==> src/rtl/tag_lookup_issue.sv <==
// Front end of the DRAM cache controller: accepts one host read or write at a time, issues the
// line-slot read to the memory controller and pushes tag FIFO / write buffer / ROB entries in order.
module tag_lookup_issue #(
   parameter int ADDR_WIDTH   = 32,
   parameter int DATA_WIDTH   = 64,
   parameter int ID_WIDTH     = 4,
   parameter int INDEX_WIDTH  = 10,
   parameter int OFFSET_WIDTH = 6,
   parameter int TID_WIDTH    = 3
) (
   input  logic                            clk,
   input  logic                            rst_n,
   input  logic [ID_WIDTH-1:0]             arid_i,
   input  logic [ADDR_WIDTH-1:0]           araddr_i,
   input  logic                            arvalid_i,
   output logic                            arready_o,
   input  logic [ID_WIDTH-1:0]             awid_i,
   input  logic [ADDR_WIDTH-1:0]           awaddr_i,
   input  logic                            awvalid_i,
   output logic                            awready_o,
   input  logic [DATA_WIDTH-1:0]           wdata_i,
   input  logic                            wvalid_i,
   output logic                            wready_o,
   output logic [ID_WIDTH-1:0]             bid_o,
   output logic [1:0]                      bresp_o,
   output logic                            bvalid_o,
   input  logic                            bready_i,
   output logic [ID_WIDTH-1:0]             mem_arid_o,
   output logic [ADDR_WIDTH-1:0]           mem_araddr_o,
   output logic                            mem_arvalid_o,
   input  logic                            mem_arready_i,
   input  logic                            tag_fifo_afull_i,
   output logic                            tag_fifo_wren_o,
   output logic [TID_WIDTH+ADDR_WIDTH:0]   tag_fifo_data_o,
   input  logic                            wbuffer_afull_i,
   output logic                            wbuffer_wren_o,
   output logic [DATA_WIDTH-1:0]           wbuffer_data_o,
   input  logic                            rob_alloc_afull_i,
   output logic                            rob_alloc_wren_o,
   output logic [TID_WIDTH+ID_WIDTH-1:0]   rob_alloc_data_o
);

   localparam int SLOT_WIDTH = INDEX_WIDTH + OFFSET_WIDTH;
   // Keeps index+offset, clears the tag field: the memory read targets the line slot.
   localparam logic [ADDR_WIDTH-1:0] SLOT_MASK =
      {{(ADDR_WIDTH-SLOT_WIDTH){1'b0}}, {SLOT_WIDTH{1'b1}}};
   localparam logic GRANT_RD = 1'b0;
   localparam logic GRANT_WR = 1'b1;

   typedef enum logic [2:0] {
      S_IDLE     = 3'd0,
      S_RD_ISSUE = 3'd1,
      S_WR_DATA  = 3'd2,
      S_WR_ISSUE = 3'd3,
      S_WR_RESP  = 3'd4
   } state_e;

   state_e                  state_q, state_d;
   logic [TID_WIDTH-1:0]    tid_q, tid_d;
   logic                    last_grant_q, last_grant_d;
   logic [ID_WIDTH-1:0]     id_q, id_d;
   logic [ADDR_WIDTH-1:0]   addr_q, addr_d;
   logic                    rd_ok_s, wr_ok_s, grant_rd_s, grant_wr_s;

   assign bresp_o = 2'b00;

   // Next-state and output decode; every output defaults to idle/zero.
   always_comb begin
      state_d          = state_q;
      tid_d            = tid_q;
      last_grant_d     = last_grant_q;
      id_d             = id_q;
      addr_d           = addr_q;
      rd_ok_s          = arvalid_i & ~tag_fifo_afull_i & ~rob_alloc_afull_i;
      wr_ok_s          = awvalid_i & ~tag_fifo_afull_i & ~wbuffer_afull_i;
      grant_rd_s       = 1'b0;
      grant_wr_s       = 1'b0;
      arready_o        = 1'b0;
      awready_o        = 1'b0;
      wready_o         = 1'b0;
      bvalid_o         = 1'b0;
      bid_o            = {ID_WIDTH{1'b0}};
      mem_arvalid_o    = 1'b0;
      mem_araddr_o     = {ADDR_WIDTH{1'b0}};
      mem_arid_o       = {ID_WIDTH{1'b0}};
      tag_fifo_wren_o  = 1'b0;
      tag_fifo_data_o  = {(TID_WIDTH+ADDR_WIDTH+1){1'b0}};
      wbuffer_wren_o   = 1'b0;
      wbuffer_data_o   = {DATA_WIDTH{1'b0}};
      rob_alloc_wren_o = 1'b0;
      rob_alloc_data_o = {(TID_WIDTH+ID_WIDTH){1'b0}};
      case (state_q)
         S_IDLE: begin
            // When both sides are eligible, the side not served last wins.
            grant_rd_s = rd_ok_s & (~wr_ok_s | (last_grant_q == GRANT_WR));
            grant_wr_s = wr_ok_s & (~rd_ok_s | (last_grant_q == GRANT_RD));
            arready_o  = grant_rd_s;
            awready_o  = grant_wr_s;
            if (grant_rd_s) begin
               id_d         = arid_i;
               addr_d       = araddr_i;
               last_grant_d = GRANT_RD;
               state_d      = S_RD_ISSUE;
            end else if (grant_wr_s) begin
               id_d         = awid_i;
               addr_d       = awaddr_i;
               last_grant_d = GRANT_WR;
               state_d      = S_WR_DATA;
            end else begin
               state_d = S_IDLE;
            end
         end
         S_RD_ISSUE: begin
            mem_arvalid_o = 1'b1;
            mem_araddr_o  = addr_q & SLOT_MASK;
            mem_arid_o    = ID_WIDTH'(tid_q);
            if (mem_arready_i) begin
               tag_fifo_wren_o  = 1'b1;
               tag_fifo_data_o  = {1'b0, tid_q, addr_q};
               rob_alloc_wren_o = 1'b1;
               rob_alloc_data_o = {tid_q, id_q};
               tid_d            = tid_q + 1'b1;
               state_d          = S_IDLE;
            end else begin
               state_d = S_RD_ISSUE;
            end
         end
         S_WR_DATA: begin
            wready_o = 1'b1;
            if (wvalid_i) begin
               wbuffer_wren_o = 1'b1;
               wbuffer_data_o = wdata_i;
               state_d        = S_WR_ISSUE;
            end else begin
               state_d = S_WR_DATA;
            end
         end
         S_WR_ISSUE: begin
            mem_arvalid_o = 1'b1;
            mem_araddr_o  = addr_q & SLOT_MASK;
            if (mem_arready_i) begin
               tag_fifo_wren_o = 1'b1;
               tag_fifo_data_o = {1'b1, {TID_WIDTH{1'b0}}, addr_q};
               state_d         = S_WR_RESP;
            end else begin
               state_d = S_WR_ISSUE;
            end
         end
         S_WR_RESP: begin
            bvalid_o = 1'b1;
            bid_o    = id_q;
            if (bready_i) begin
               state_d = S_IDLE;
            end else begin
               state_d = S_WR_RESP;
            end
         end
         default: begin
            state_d = S_IDLE;
         end
      endcase
   end

   // State register; reset drops any in-flight transaction without side effects.
   always_ff @(posedge clk) begin
      if (!rst_n) begin
         state_q      <= S_IDLE;
         tid_q        <= {TID_WIDTH{1'b0}};
         last_grant_q <= GRANT_WR;
         id_q         <= {ID_WIDTH{1'b0}};
         addr_q       <= {ADDR_WIDTH{1'b0}};
      end else begin
         state_q      <= state_d;
         tid_q        <= tid_d;
         last_grant_q <= last_grant_d;
         id_q         <= id_d;
         addr_q       <= addr_d;
      end
   end

endmodule

==> config.mk <==
export PLATFORM = ihp-sg13g2
export DESIGN_NAME = tag_lookup_issue
export DESIGN_NICKNAME = d
export VERILOG_FILES = /design/src/rtl/tag_lookup_issue.sv
export SDC_FILE = /design/constraint.sdc
export NUM_CORES = 1
export LEC_CHECK = 0
export BUFFER_PORTS_ARGS = -buffer_cell sg13g2_buf_2
export CORE_MARGIN = 20
export CORE_UTILIZATION = 45
export CTS_BUF_LIST = sg13g2_buf_4
export DETAILED_ROUTE_END_ITERATION = 10
export PLACE_DENSITY = 0.91
export SYNTH_ARGS = -nofsm -noshare
export SYNTH_HDL_FRONTEND = slang
export SYNTH_SLANG_ARGS = --single-unit
==> constraint.sdc <==
create_clock -name clk -period 1.2 [get_ports clk]
set_input_delay 0.06 -clock clk [delete_from_list [all_inputs] [get_ports clk]]
set_output_delay 0.06 -clock clk [all_outputs]
set_load 0.02 [all_outputs]
Yosys cells after proc, flatten, opt, wreduce, memory -nomap -nowiden. Index checks and enable logic that the tools add are counted.

Output and inout port bits: 157. Word-level logic and storage cells: 62. Bits in latches: 0. Input bits: 146. ROM bits: 0. Register bits: 43. Memories: 0. Bits in writable memories: 0.

Multipliers: 0. Reductions and logical operators: 5. $lt $le $gt $ge: 0. Shift-type cells: 0. Muxes and demuxes: 33. Divide/modulo/power cells: 0. Bitwise gates (word level): 14. Equality and inequality tests: 4. $add $sub $neg: 1.

Operators by type and width (count): $mux W64 (2); $pmux W36 S2 (1); $mux W32 (2); $mux W36 (1); $mux W35 (1); $mux W16 (1); $pmux W3 S5 (1); $mux W1 (14); $mux W7 (2); $mux W4 (3); $mux W3 (3); $and A1 B1 Y1 (6); $eq A3 B2 Y1 const B (2); $not A1 Y1 (6); $mux W2 (2); $reduce_and A2 Y1 (2); $add A3 B1 Y3 const B (1); $eq A3 B1 Y1 const B (1); $eq A3 B3 Y1 const B (1); $logic_not A3 Y1 (1); $or A1 B1 Y1 (2); $reduce_bool A2 Y1 (1); $reduce_or A2 Y1 (1).

Depth between registers and ports, before layout. Gate-level depths: netlist (run 1).

Depth after elaboration: 9. Gate-level depth with buffers: 8. Mapped depth without buffers: 4.

Worst setup path before layout (run 1). No wires, ideal clock.

Kind: register to output. Start: reg state_q[1]. End: out wbuffer_data_o[10]. Required time: 1140 ps. Stages on the path, launching flop included: 9. Arrival time: 1076 ps. Setup slack: 64 ps. Path buffers: 4. Path through: dfrbpq_1 buf_8 inv_2 nor3_1 and2_1 buf_2 buf_8 buf_8 and2_1.

Cells in the longest elaborated chain, start to end: 2.

Ends and longest elaborated chain: start, declared (line 58) `state_e state_q, state_d;`; start signal, assigned (line 173) `state_q <= state_d;`; $eq A3 B2 Y1 (line 92) `case (state_q)`; $mux W64 (line 92); end, declared (line 37) `output logic [DATA_WIDTH-1:0] wbuffer_data_o,`.

Every way passes these cells.

Worst setup path after layout (run 1).
Start: reg state_q[1]. End: out wbuffer_data_o[4].

The elaborated chain is that of the path after synthesis.

==> results of run 1 <==
metrics by stage:
stage,area (sq um),setup WS (ns),setup TNS (ns),hold WS (ns),util
floorplan,7080,0.0635,0,0.167,-
finish,11600,-0.108,-2.53,0.0200,0.817
global placement,9480,0.0726,0,0.235,0.669
global route,11600,-0.152,-7.82,0.00202,0.817
CTS,10300,-0.0172,-0.245,0.00226,0.725
detailed placement,9480,0.0634,0,0.240,0.669
cell usage in the layout, fill, tap and decap left out, drive strengths merged, types with 4 or more instances in the layout:
cell type / n
o21ai: 73
and2: 133
nor3: 38
tiehi: 43
dfrbpq: 43
nor2b: 4
dlygate4sd3: 26
buf: 388
a21oi: 77
inv: 46
nand2: 5
nand2b: 4
tielo: 19
cell type report:
| class | count | area (sq um) |
|---|---|---|
| Inverter | 41 | 229 |
| Clock buffer | 9 | 131 |
| Tie cell | 62 | 450 |
| Timing Repair Buffer | 405 | 5190 |
| Multi-Input combinational cell | 350 | 3440 |
| Fill cell | 536 | 2590 |
| Sequential cell | 43 | 2110 |
| Clock inverter | 5 | 27.2 |
worst reg2reg max path: stages (launching register included):
cell,delay [ns]
dfrbpq_2,0.21
buf_1,0.07
or4_1,0.25
a21o_2,0.21
buf_4,0.12
a21oi_1,0.11
a21oi_1,0.08
routing by layer:
layer   vias to the layer above  share of wire  global-route usage
Metal1                     2414              -                   -
Metal2                     2421           0.49               0.311
Metal3                      274           0.44               0.198
Metal4                        0          0.070             0.00262
Metal5                        -              0                   0
power by group:
group / total [mW] / switching, mW / internal (mW)
sequential: 2.12 / 0.0541 / 2.06
combinational: 0.902 / 0.444 / 0.458
clock: 0.627 / 0.338 / 0.288
cells by family (layout without fill, tap and decap cells):
family / count (synthesis) / after routing / share of synthesized area
compound gates: 152 / 152 / 0.233
other cells: 2 / 62 / 0.00219
xor+xnor: 3 / 3 / 0.00656
flops: 43 / 43 / 0.317
simple gates: 195 / 195 / 0.268
buf+inv: 113 / 460 / 0.173
registers in the layout, summed over array words and instances (netlist names):
| signal | count |
|---|---|
| state_q | 3 |
| last_grant_q | 1 |
| tid_q | 3 |
| id_q | 4 |
| addr_q | 32 |
repair_timing:
| action | in CTS | in global routing |
|---|---|---|
| setup buffers | 4 | 14 |
| gates cloned | 0 | 0 |
| hold endpoints to repair | 22 | 4 |
| hold buffers | 22 | 4 |
| setup endpoints to repair | 107 | 108 |
| resized for setup | 31 | 111 |
| pin swaps | 4 | 45 |
worst min-delay path by stage:
stage               slack (ns)  depth (start not counted)                      end
finish                    0.02                          3  addr_q[15]$_SDFFE_PN0P_
global route             0.002                          3  addr_q[15]$_SDFFE_PN0P_
CTS                      0.002                          3  addr_q[10]$_SDFFE_PN0P_
detailed placement        0.24                          3     id_q[0]$_SDFFE_PN0P_
global placement          0.24                          3  addr_q[24]$_SDFFE_PN0P_
floorplan                 0.17                          2  addr_q[26]$_SDFFE_PN0P_
==> impl_metrics.csv, run 1 <==
group,metric,value,unit
drt,drc,0,
timing,fin_crit_sh,1.09,
die,die_y,161,um
synthesis,synth_seq_cells,43,
die,die_area,26100,sq um
drt,wl,29100,um
synthesis,yosysTopAreaCell,"dfrbpq_1",
synthesis,yosys-top-cells-count,"and2_1 (133), o21ai_1 (73), a21oi_1 (47)",
timing,worst_slew_pin_slew,0.245,ns
die,tapCellCount,0,
timing,final.min_clock_period,1.31,ns
drt,routed-wl-metal4,2030,um
timing,finClkSkew,0.00649,ns
clock_network,clk_pin_slew,0.05,ns
die,rows,31,
timing,relSlewSlack,0.902,
run,cap_violations,0,
power,power.static_leakage,310,nW
timing,fmax,0.765,GHz
worst_setup_path,path_class,"register to primary output",
timing,drv_slew,0,
clock_network,clock_latency,0.23,ns
drt,first_pass_iters,5,
worst_setup_path,cpLargestDelayFamily,"simple AND/OR/NAND/NOR gates",
synthesis,synth.top_cell.area_share,0.317,
synthesis,yosysMostFrequentCell,"and2_1",
worst_setup_path,endpoint,"wbuffer_data_o[4]",
power,ir_worst_vdd,0.00729,V
placement,dp.cells,857,
grt,grt_pass1_wl,35500,um
die,io_pins,303,
worst_setup_path,worstSetupStartpointType,"register",
timing,drv_fanout,0,
synthesis,yosysSeqAreaShare,0.317,
power,p_total,3.65,mW
clock_network,cts_tree,"built",
grt,gr-usage-all-layers,0.124,
synthesis,syn_area,6640,sq um
worst_setup_path,cp.required,1.14,ns
worst_hold_path,min_from,"awaddr_i[15]",
power,power.density,315,nW/um^2
finish,layout-drive-gt1-share,0.438,
worst_setup_path,cp_max_fo,4,
timing,rsz0062_at_grt,"yes",
run_status,violations,"setup timing",
timing,hold_viol,0,
worst_setup_path,slowest_delay,0.21,ns
synthesis,yosys_warnings,1,
clock_network,cts_sinks,43,
finish,stdcell_count,915,
synthesis,syn_area_per_cell,13.1,sq um
drt,drt_iter0_drc,397,
synthesis,synth_area_leaders,"dfrbpq_1 (32%), and2_1 (18%), o21ai_1 (10%)",
finish,syn_to_final_growth,74.5,%
finish,nets,1058,
synthesis,syn-instance-count,508,
drt,wl_metal2,14400,um
placement,hpwl,20300,um
run_status,status,"complete, but fails checks",
drt,vias,5109,
die,die_w,161,um
worst_setup_path,slowest_stage,"dfrbpq_2",
drt,wl_per_cell,31.8,um
die,core-area,14200,sq um
finish,diodes,0,
worst_setup_path,critPathBufInv,4,
worst_setup_path,path_common_cell,"buf_2",
drt,wl_metal3,12700,um
synthesis,ys.flop_type,"dfrbpq_1",
grt,grt_max_degree,9,
grt,grt_pass1_vias,4541,
drt,via_per_inst,5.58,
grt,antenna_found_initial,0,
timing,finalSetupViolCount,51,
placement,gp_congestion,0.682,
worst_hold_path,hp-class,"primary input to register",
worst_setup_path,reg2reg_depth,6,
clock_network,clock_path_buffers,2,
worst_setup_path,path_depth,7,
worst_setup_path,cp-end-kind,"primary output",
grt,grt_remaining_overflow,0,
die,initial_core_util,0.469,
synthesis,synth_cell_types,31,
placement,portBuffers,283,
timing,layout_setup_ws,-0.108,ns
clock_network,clockRootBuffer,"buf_4",
clock_network,cts_buffers,9,
worst_setup_path,startpoint,"state_q[1]$_SDFF_PN0_",
worst_setup_path,cp_data_arrival_time,1.25,ns
worst_setup_path,crit-reg2reg-launch,"state_q[1]$_SDFF_PN0_",
drt,ant_nets,0,
worst_setup_path,r2r_slack,0.03,ns
clock_network,h-tree-depth,3,
worst_setup_path,rr_endpoint,"id_q[0]$_SDFFE_PN0P_",
worst_setup_path,cp_cell_sequence,"inv_4, nor3_2, and2_2, buf_2, buf_2, and2_1, buf_8",
Power figures use the tool's default switching activity.
==> run 2: changes to the inputs <==
Settings changed: MAX_ROUTING_LAYER set to Metal4, PLACE_DENSITY 0.91 to 0.94.
==> run 2 against run 1 <==
Against the previous run:
- the run still ends with setup timing unresolved
- sequential power barely moved
- critical path type unchanged
- core utilization fell by 2.4 points
- cell area fell by 2.9%
- setup slack improved by 0.039 ns
- fmax rose by 3.1%
- die area did not move
- total power fell by 0.38%
- critical path depth did not move
- largest cell class unchanged
- register-to-register slack barely moved
- first-iteration DRC count fell by 7.8%
- combinational power fell by 3.0%
==> impl_metrics.csv, run 2 (synthesis results as in run 1) <==
group,metric,value,unit
die,io_pins,303,
finish,largest_register_ffs,32,
power,switching_share,0.232,
power,clkPwrFrac,0.177,
clock_network,cts_sinks,43,
drt,wl_per_cell,31.9,um
worst_setup_path,cpLargestDelayFamily,"simple AND/OR/NAND/NOR gates",
worst_setup_path,cp_cell_sequence,"inv_4, nor3_2, and2_2, buf_8, buf_2, and2_1, buf_4",
timing,drv_slew,0,
die,initial_core_util,0.469,
timing,hold_viol,0,
timing,finClkSkew,0.00861,ns
power,p_total,3.63,mW
die,core-area,14200,sq um
clock_network,clock_path_buffers,2,
clock_network,cts_buffers,9,
power,power.static_leakage,322,nW
drt,vias,4896,
placement,gp_congestion,0.856,
run_status,violations,"setup timing",
finish,final_common_cell,"buf_2",
worst_setup_path,slowest_stage,"dfrbpq_2",
drt,ant_nets,0,
finish,layout-drive-gt1-share,0.445,
die,die_w,161,um
grt,grt_pass1_vias,4506,
timing,drv_fanout,0,
grt,gr-usage-all-layers,0.171,
clock_network,h-tree-depth,3,
power,p_comb_frac,0.241,
die,die_y,161,um
timing,relSlewSlack,0.881,
timing,finalSetupViolCount,50,
grt,antenna_found_initial,0,
power,ir_worst_vdd,0.00654,V
worst_setup_path,cp_data_arrival_time,1.21,ns
timing,worst_slew_pin_slew,0.297,ns
worst_hold_path,holdPathEnd,"addr_q[6]$_SDFFE_PN0P_",
finish,layout_common_cells,"buf_2 (242), and2_1 (119), buf_8 (74)",
drt,via_per_inst,5.46,
worst_setup_path,critPathBufInv,4,
grt,grt_remaining_overflow,0,
timing,final.min_clock_period,1.27,ns
run,cap_violations,0,
timing,layout_setup_ws,-0.0689,ns
worst_setup_path,r2r_slack,0.03,ns
placement,hpwl,20200,um
die,rows,31,
worst_hold_path,whs_path_depth,3,
finish,diodes,0,
worst_setup_path,reg2reg_depth,7,
worst_setup_path,rr_endpoint,"addr_q[26]$_SDFFE_PN0P_",
clock_network,clk_pin_slew,0.05,ns
worst_setup_path,crit-reg2reg-launch,"state_q[1]$_SDFF_PN0_",
worst_setup_path,worstSetupStartpointType,"register",
drt,wl,28600,um
worst_setup_path,slowest_delay,0.22,ns
timing,rsz0062_at_grt,"yes",
worst_hold_path,hp-class,"primary input to register",
drt,drc,0,
finish,syn_to_final_growth,69.3,%
grt,grt_max_degree,9,
clock_network,cts_tree,"built",
drt,first_pass_iters,5,
power,switchingPower,0.844,mW
die,die_area,26100,sq um
clock_network,clock_latency,0.23,ns
drt,drt_iter0_drc,366,
grt,grt_pass1_wl,35200,um
timing,fmax,0.788,GHz
worst_setup_path,cp-end-kind,"primary output",
timing,holdWs,0.0128,ns
power,seq_power_share,0.583,
worst_hold_path,min_from,"awaddr_i[6]",
finish,reg_top3,"addr_q (32), id_q (4)",
timing,fin_crit_sh,1.06,
run_status,status,"complete, but fails checks",
power,power.density,323,nW/um^2
clock_network,clockRootBuffer,"buf_4",
finish,nets,1039,
worst_setup_path,path_class,"register to primary output",
finish,top_register,"addr_q",
worst_setup_path,cp_max_fo,7,
power,p_int,2.79,mW
worst_setup_path,cp.required,1.14,ns
die,tapCellCount,0,
placement,portBuffers,283,
==> run 2: layer usage <==
layer	GRT usage	up-vias	routed length, um
Metal5	-	-	0
Metal1	-	2383	-
Metal3	0.206	257	13300
Metal2	0.290	2256	13700
Metal4	0.00576	0	1570
==> run 2: final cells by class <==
cell class	instances	area, sq um
clock buffers	9	131
repair buffers	386	4860
tie cells	62	450
flip-flops and latches	43	2110
fillers	555	2930
multi-input cells	350	3430
inverters	41	230
clock inverters	5	27.2
==> run 2: how the worst max path moves through the flow <==
stage                                      from            endpoint  slack [ns]  depth (start not counted)
after floorplan           state_q[1]$_SDFF_PN0_  wbuffer_data_o[10]        0.06                          8
after global placement    state_q[1]$_SDFF_PN0_  wbuffer_data_o[30]        0.08                          7
after detailed placement  state_q[1]$_SDFF_PN0_  wbuffer_data_o[28]        0.03                          7
after CTS                 state_q[1]$_SDFF_PN0_   wbuffer_data_o[9]      -0.004                          7
after global routing      state_q[1]$_SDFF_PN0_  wbuffer_data_o[37]       -0.14                          7
final                     state_q[1]$_SDFF_PN0_  wbuffer_data_o[37]       -0.07                          7
==> run 2: power groups by stage <==
stage	registers [mW]	logic, mW	clock network, mW
after floorplan	2.11	0.437	0
after global placement	2.13	0.661	0
after detailed placement	2.13	0.675	0
after CTS	2.11	0.737	0.648
after global routing	2.12	0.935	0.709
final	2.12	0.875	0.641
==> run 2: timing repair <==
item	4_1_cts	5_1_grt
endpoints found under the hold margin	16	3
setup buffers	4	11
setup endpoints to repair	112	110
pin swaps	6	37
hold buffers	16	3
resized for setup	34	95
==> run 2: metrics by stage <==
| stage | instance area [sq um] | instances | TNS (ns) | setup WS (ns) | util |
|---|---|---|---|---|---|
| final | 11200 | 896 | -1.25 | -0.0689 | 0.793 |
| after global routing | 11200 | 896 | -6.56 | -0.136 | 0.793 |
| after CTS | 10100 | 882 | -0.00793 | -0.00361 | 0.710 |
| after detailed placement | 9390 | 848 | 0 | 0.0293 | 0.662 |
| after global placement | 9390 | 848 | 0 | 0.0784 | 0.662 |
| after floorplan | 7080 | 568 | 0 | 0.0635 | - |
==> run 2: worst register-to-register path: stages (launching register included) <==
cell and delay (ns):
dfrbpq_2 0.21, buf_1 0.08, or4_1 0.23, a21o_1 0.15, buf_4 0.10, buf_4 0.11, a21oi_1 0.10, a21oi_1 0.08
==> run 3: changes to the inputs <==
Settings changed: PLACE_DENSITY 0.94 to 0.88.
==> run 3 against run 2 <==
Against the previous run:
- the run still ends with setup timing unresolved
- core utilization increased by 2.4 points
- worst hold slack got worse by 0.0055 ns
- via count increased by 7.6%
- global-route usage increased by 0.60 points
- final cell count increased by 2.1%
- die area unchanged
- first-iteration DRC count increased by 11%
- sequential share of layout area decreased by 0.54 points
- non-clock buffer count increased by 19
- combinational power increased by 5.1%
- cell area increased by 3.0%
- clock power decreased by 2%
==> impl_metrics.csv, run 3 (synthesis results as in run 1) <==
group,metric,value,unit
grt,gr-usage-all-layers,0.177,
die,core-area,14200,sq um
run_status,status,"complete, but fails checks",
finish,diodes,0,
worst_hold_path,hp-class,"primary input to register",
run_status,violations,"setup timing",
power,power.static_leakage,317,nW
timing,fin_crit_sh,1.07,
placement,gp_congestion,0.872,
timing,worst_slew_pin_slew,0.292,ns
power,switching_share,0.230,
worst_setup_path,reg2reg_depth,7,
timing,fmax,0.781,GHz
run,cap_violations,0,
drt,ant_nets,0,
finish,nets,1058,
finish,final_common_cell,"buf_2",
clock_network,cts_buffers,9,
clock_network,clock_latency,0.24,ns
timing,relSlewSlack,0.884,
drt,first_pass_iters,5,
die,die_area,26100,sq um
clock_network,cts_sinks,43,
grt,grt_max_degree,9,
power,p_comb_frac,0.251,
timing,tns,-1.06,ns
die,rows,31,
clock_network,clk_pin_slew,0.05,ns
finish,layout_common_cells,"buf_2 (237), and2_1 (114), buf_8 (87)",
power,ir_worst_vdd,0.00621,V
worst_setup_path,path_class,"register to primary output",
timing,drv_slew,0,
grt,antenna_found_initial,0,
drt,drt_iter0_drc,408,
worst_setup_path,cp.required,1.14,ns
grt,grt_remaining_overflow,0,
worst_setup_path,worstSetupStartpointType,"register",
clock_network,h-tree-depth,3,
die,die_w,161,um
drt,via_per_inst,5.76,
power,switchingPower,0.843,mW
finish,top_register,"addr_q",
die,die_y,161,um
die,initial_core_util,0.469,
power,power.density,316,nW/um^2
timing,finClkSkew,0.00712,ns
drt,wl,29400,um
worst_setup_path,cp_data_arrival_time,1.22,ns
timing,final.min_clock_period,1.28,ns
finish,largest_register_ffs,32,
timing,layout_setup_ws,-0.0806,ns
worst_hold_path,whs_path_depth,3,
clock_network,clockRootBuffer,"buf_4",
worst_setup_path,cp-end-kind,"primary output",
power,clkPwrFrac,0.171,
clock_network,cts_tree,"built",
worst_setup_path,cp_max_fo,6,
clock_network,clock_path_buffers,2,
finish,layout-drive-gt1-share,0.454,
drt,vias,5268,
drt,wl_per_cell,32.1,um
timing,holdWs,0.00729,ns
power,p_int,2.82,mW
placement,hpwl,21100,um
timing,drv_fanout,0,
timing,rsz0062_at_grt,"yes",
die,tapCellCount,0,
placement,portBuffers,283,
power,seq_power_share,0.578,
die,io_pins,303,
timing,hold_viol,0,
grt,grt_pass1_wl,36700,um
drt,drc,0,
finish,reg_top3,"addr_q (32), id_q (4)",
grt,grt_pass1_vias,4783,
timing,finalSetupViolCount,56,
finish,syn_to_final_growth,74.4,%
==> run 3: cell types whose count changed in the layout (fill, tap and decap cells not counted), sizes merged <==
cell         change
dlygate4sd3      -2
buf             +21
==> run 3: what timing repair did <==
item                                    in CTS  in global routing
gates cloned                                 0                  0
pin swaps                                   10                 47
hold buffers                                15                  2
endpoints found under the setup margin     106                135
hold endpoints to repair                    15                  2
gates resized for setup                     46                112
setup buffers                               11                 15
==> run 3: per-layer routing <==
| layer | track usage | wire length [um] |
|---|---|---|
| Metal5 | - | 0 |
| Metal2 | 0.323 | 14000 |
| Metal4 | 0.00105 | 2600 |
| Metal3 | 0.200 | 12800 |
==> run 3: worst max-delay path: stages, from the launching register on <==
cell	delay, ns
dfrbpq_2	0.22
inv_4	0.03
nor3_2	0.10
and2_2	0.19
buf_8	0.12
buf_8	0.08
and2_1	0.14
buf_8	0.11
==> run 3: final timing paths <==
kind / startpoint / end / slack, ns
hold reg to reg: addr_q[22]$_SDFFE_PN0P_ / addr_q[22]$_SDFFE_PN0P_ / 0.35
setup / recovery: state_q[1]$_SDFF_PN0_ / wbuffer_data_o[47] / -0.08
hold / removal: awaddr_i[7] / addr_q[7]$_SDFFE_PN0P_ / 0.007
setup reg to reg: state_q[1]$_SDFF_PN0_ / addr_q[10]$_SDFFE_PN0P_ / -0.02
==> run 3: through the flow <==
step / utilization / setup slack, ns / instance area [sq um] / total power [mW] / std cells
after floorplan: - / 0.0635 / 7080 / 2.55 / 568
after global placement: 0.670 / 0.0705 / 9500 / 2.81 / 858
after detailed placement: 0.670 / -0.0218 / 9500 / 2.83 / 858
after CTS: 0.727 / -0.000681 / 10300 / 3.51 / 898
after global routing: 0.817 / -0.138 / 11600 / 3.79 / 915
final: 0.817 / -0.0806 / 11600 / 3.66 / 915
==> run 3: cell type report <==
type                            instances  area (sq um)
Timing Repair Buffer                  405          5170
Multi-Input combinational cell        350          3460
Fill cell                             501          2590
Sequential cell                        43          2110
Tie cell                               62           450
Inverter                               41           230
Clock buffer                            9           131
Clock inverter                          5          27.2
==> run 3: power by group through the flow <==
stage	Clock [mW]	Combinational, mW	Sequential, mW
after CTS	0.634	0.766	2.11
after detailed placement	0	0.700	2.13
after global placement	0	0.679	2.13
final	0.625	0.920	2.11
after floorplan	0	0.437	2.11
after global routing	0.686	0.984	2.12
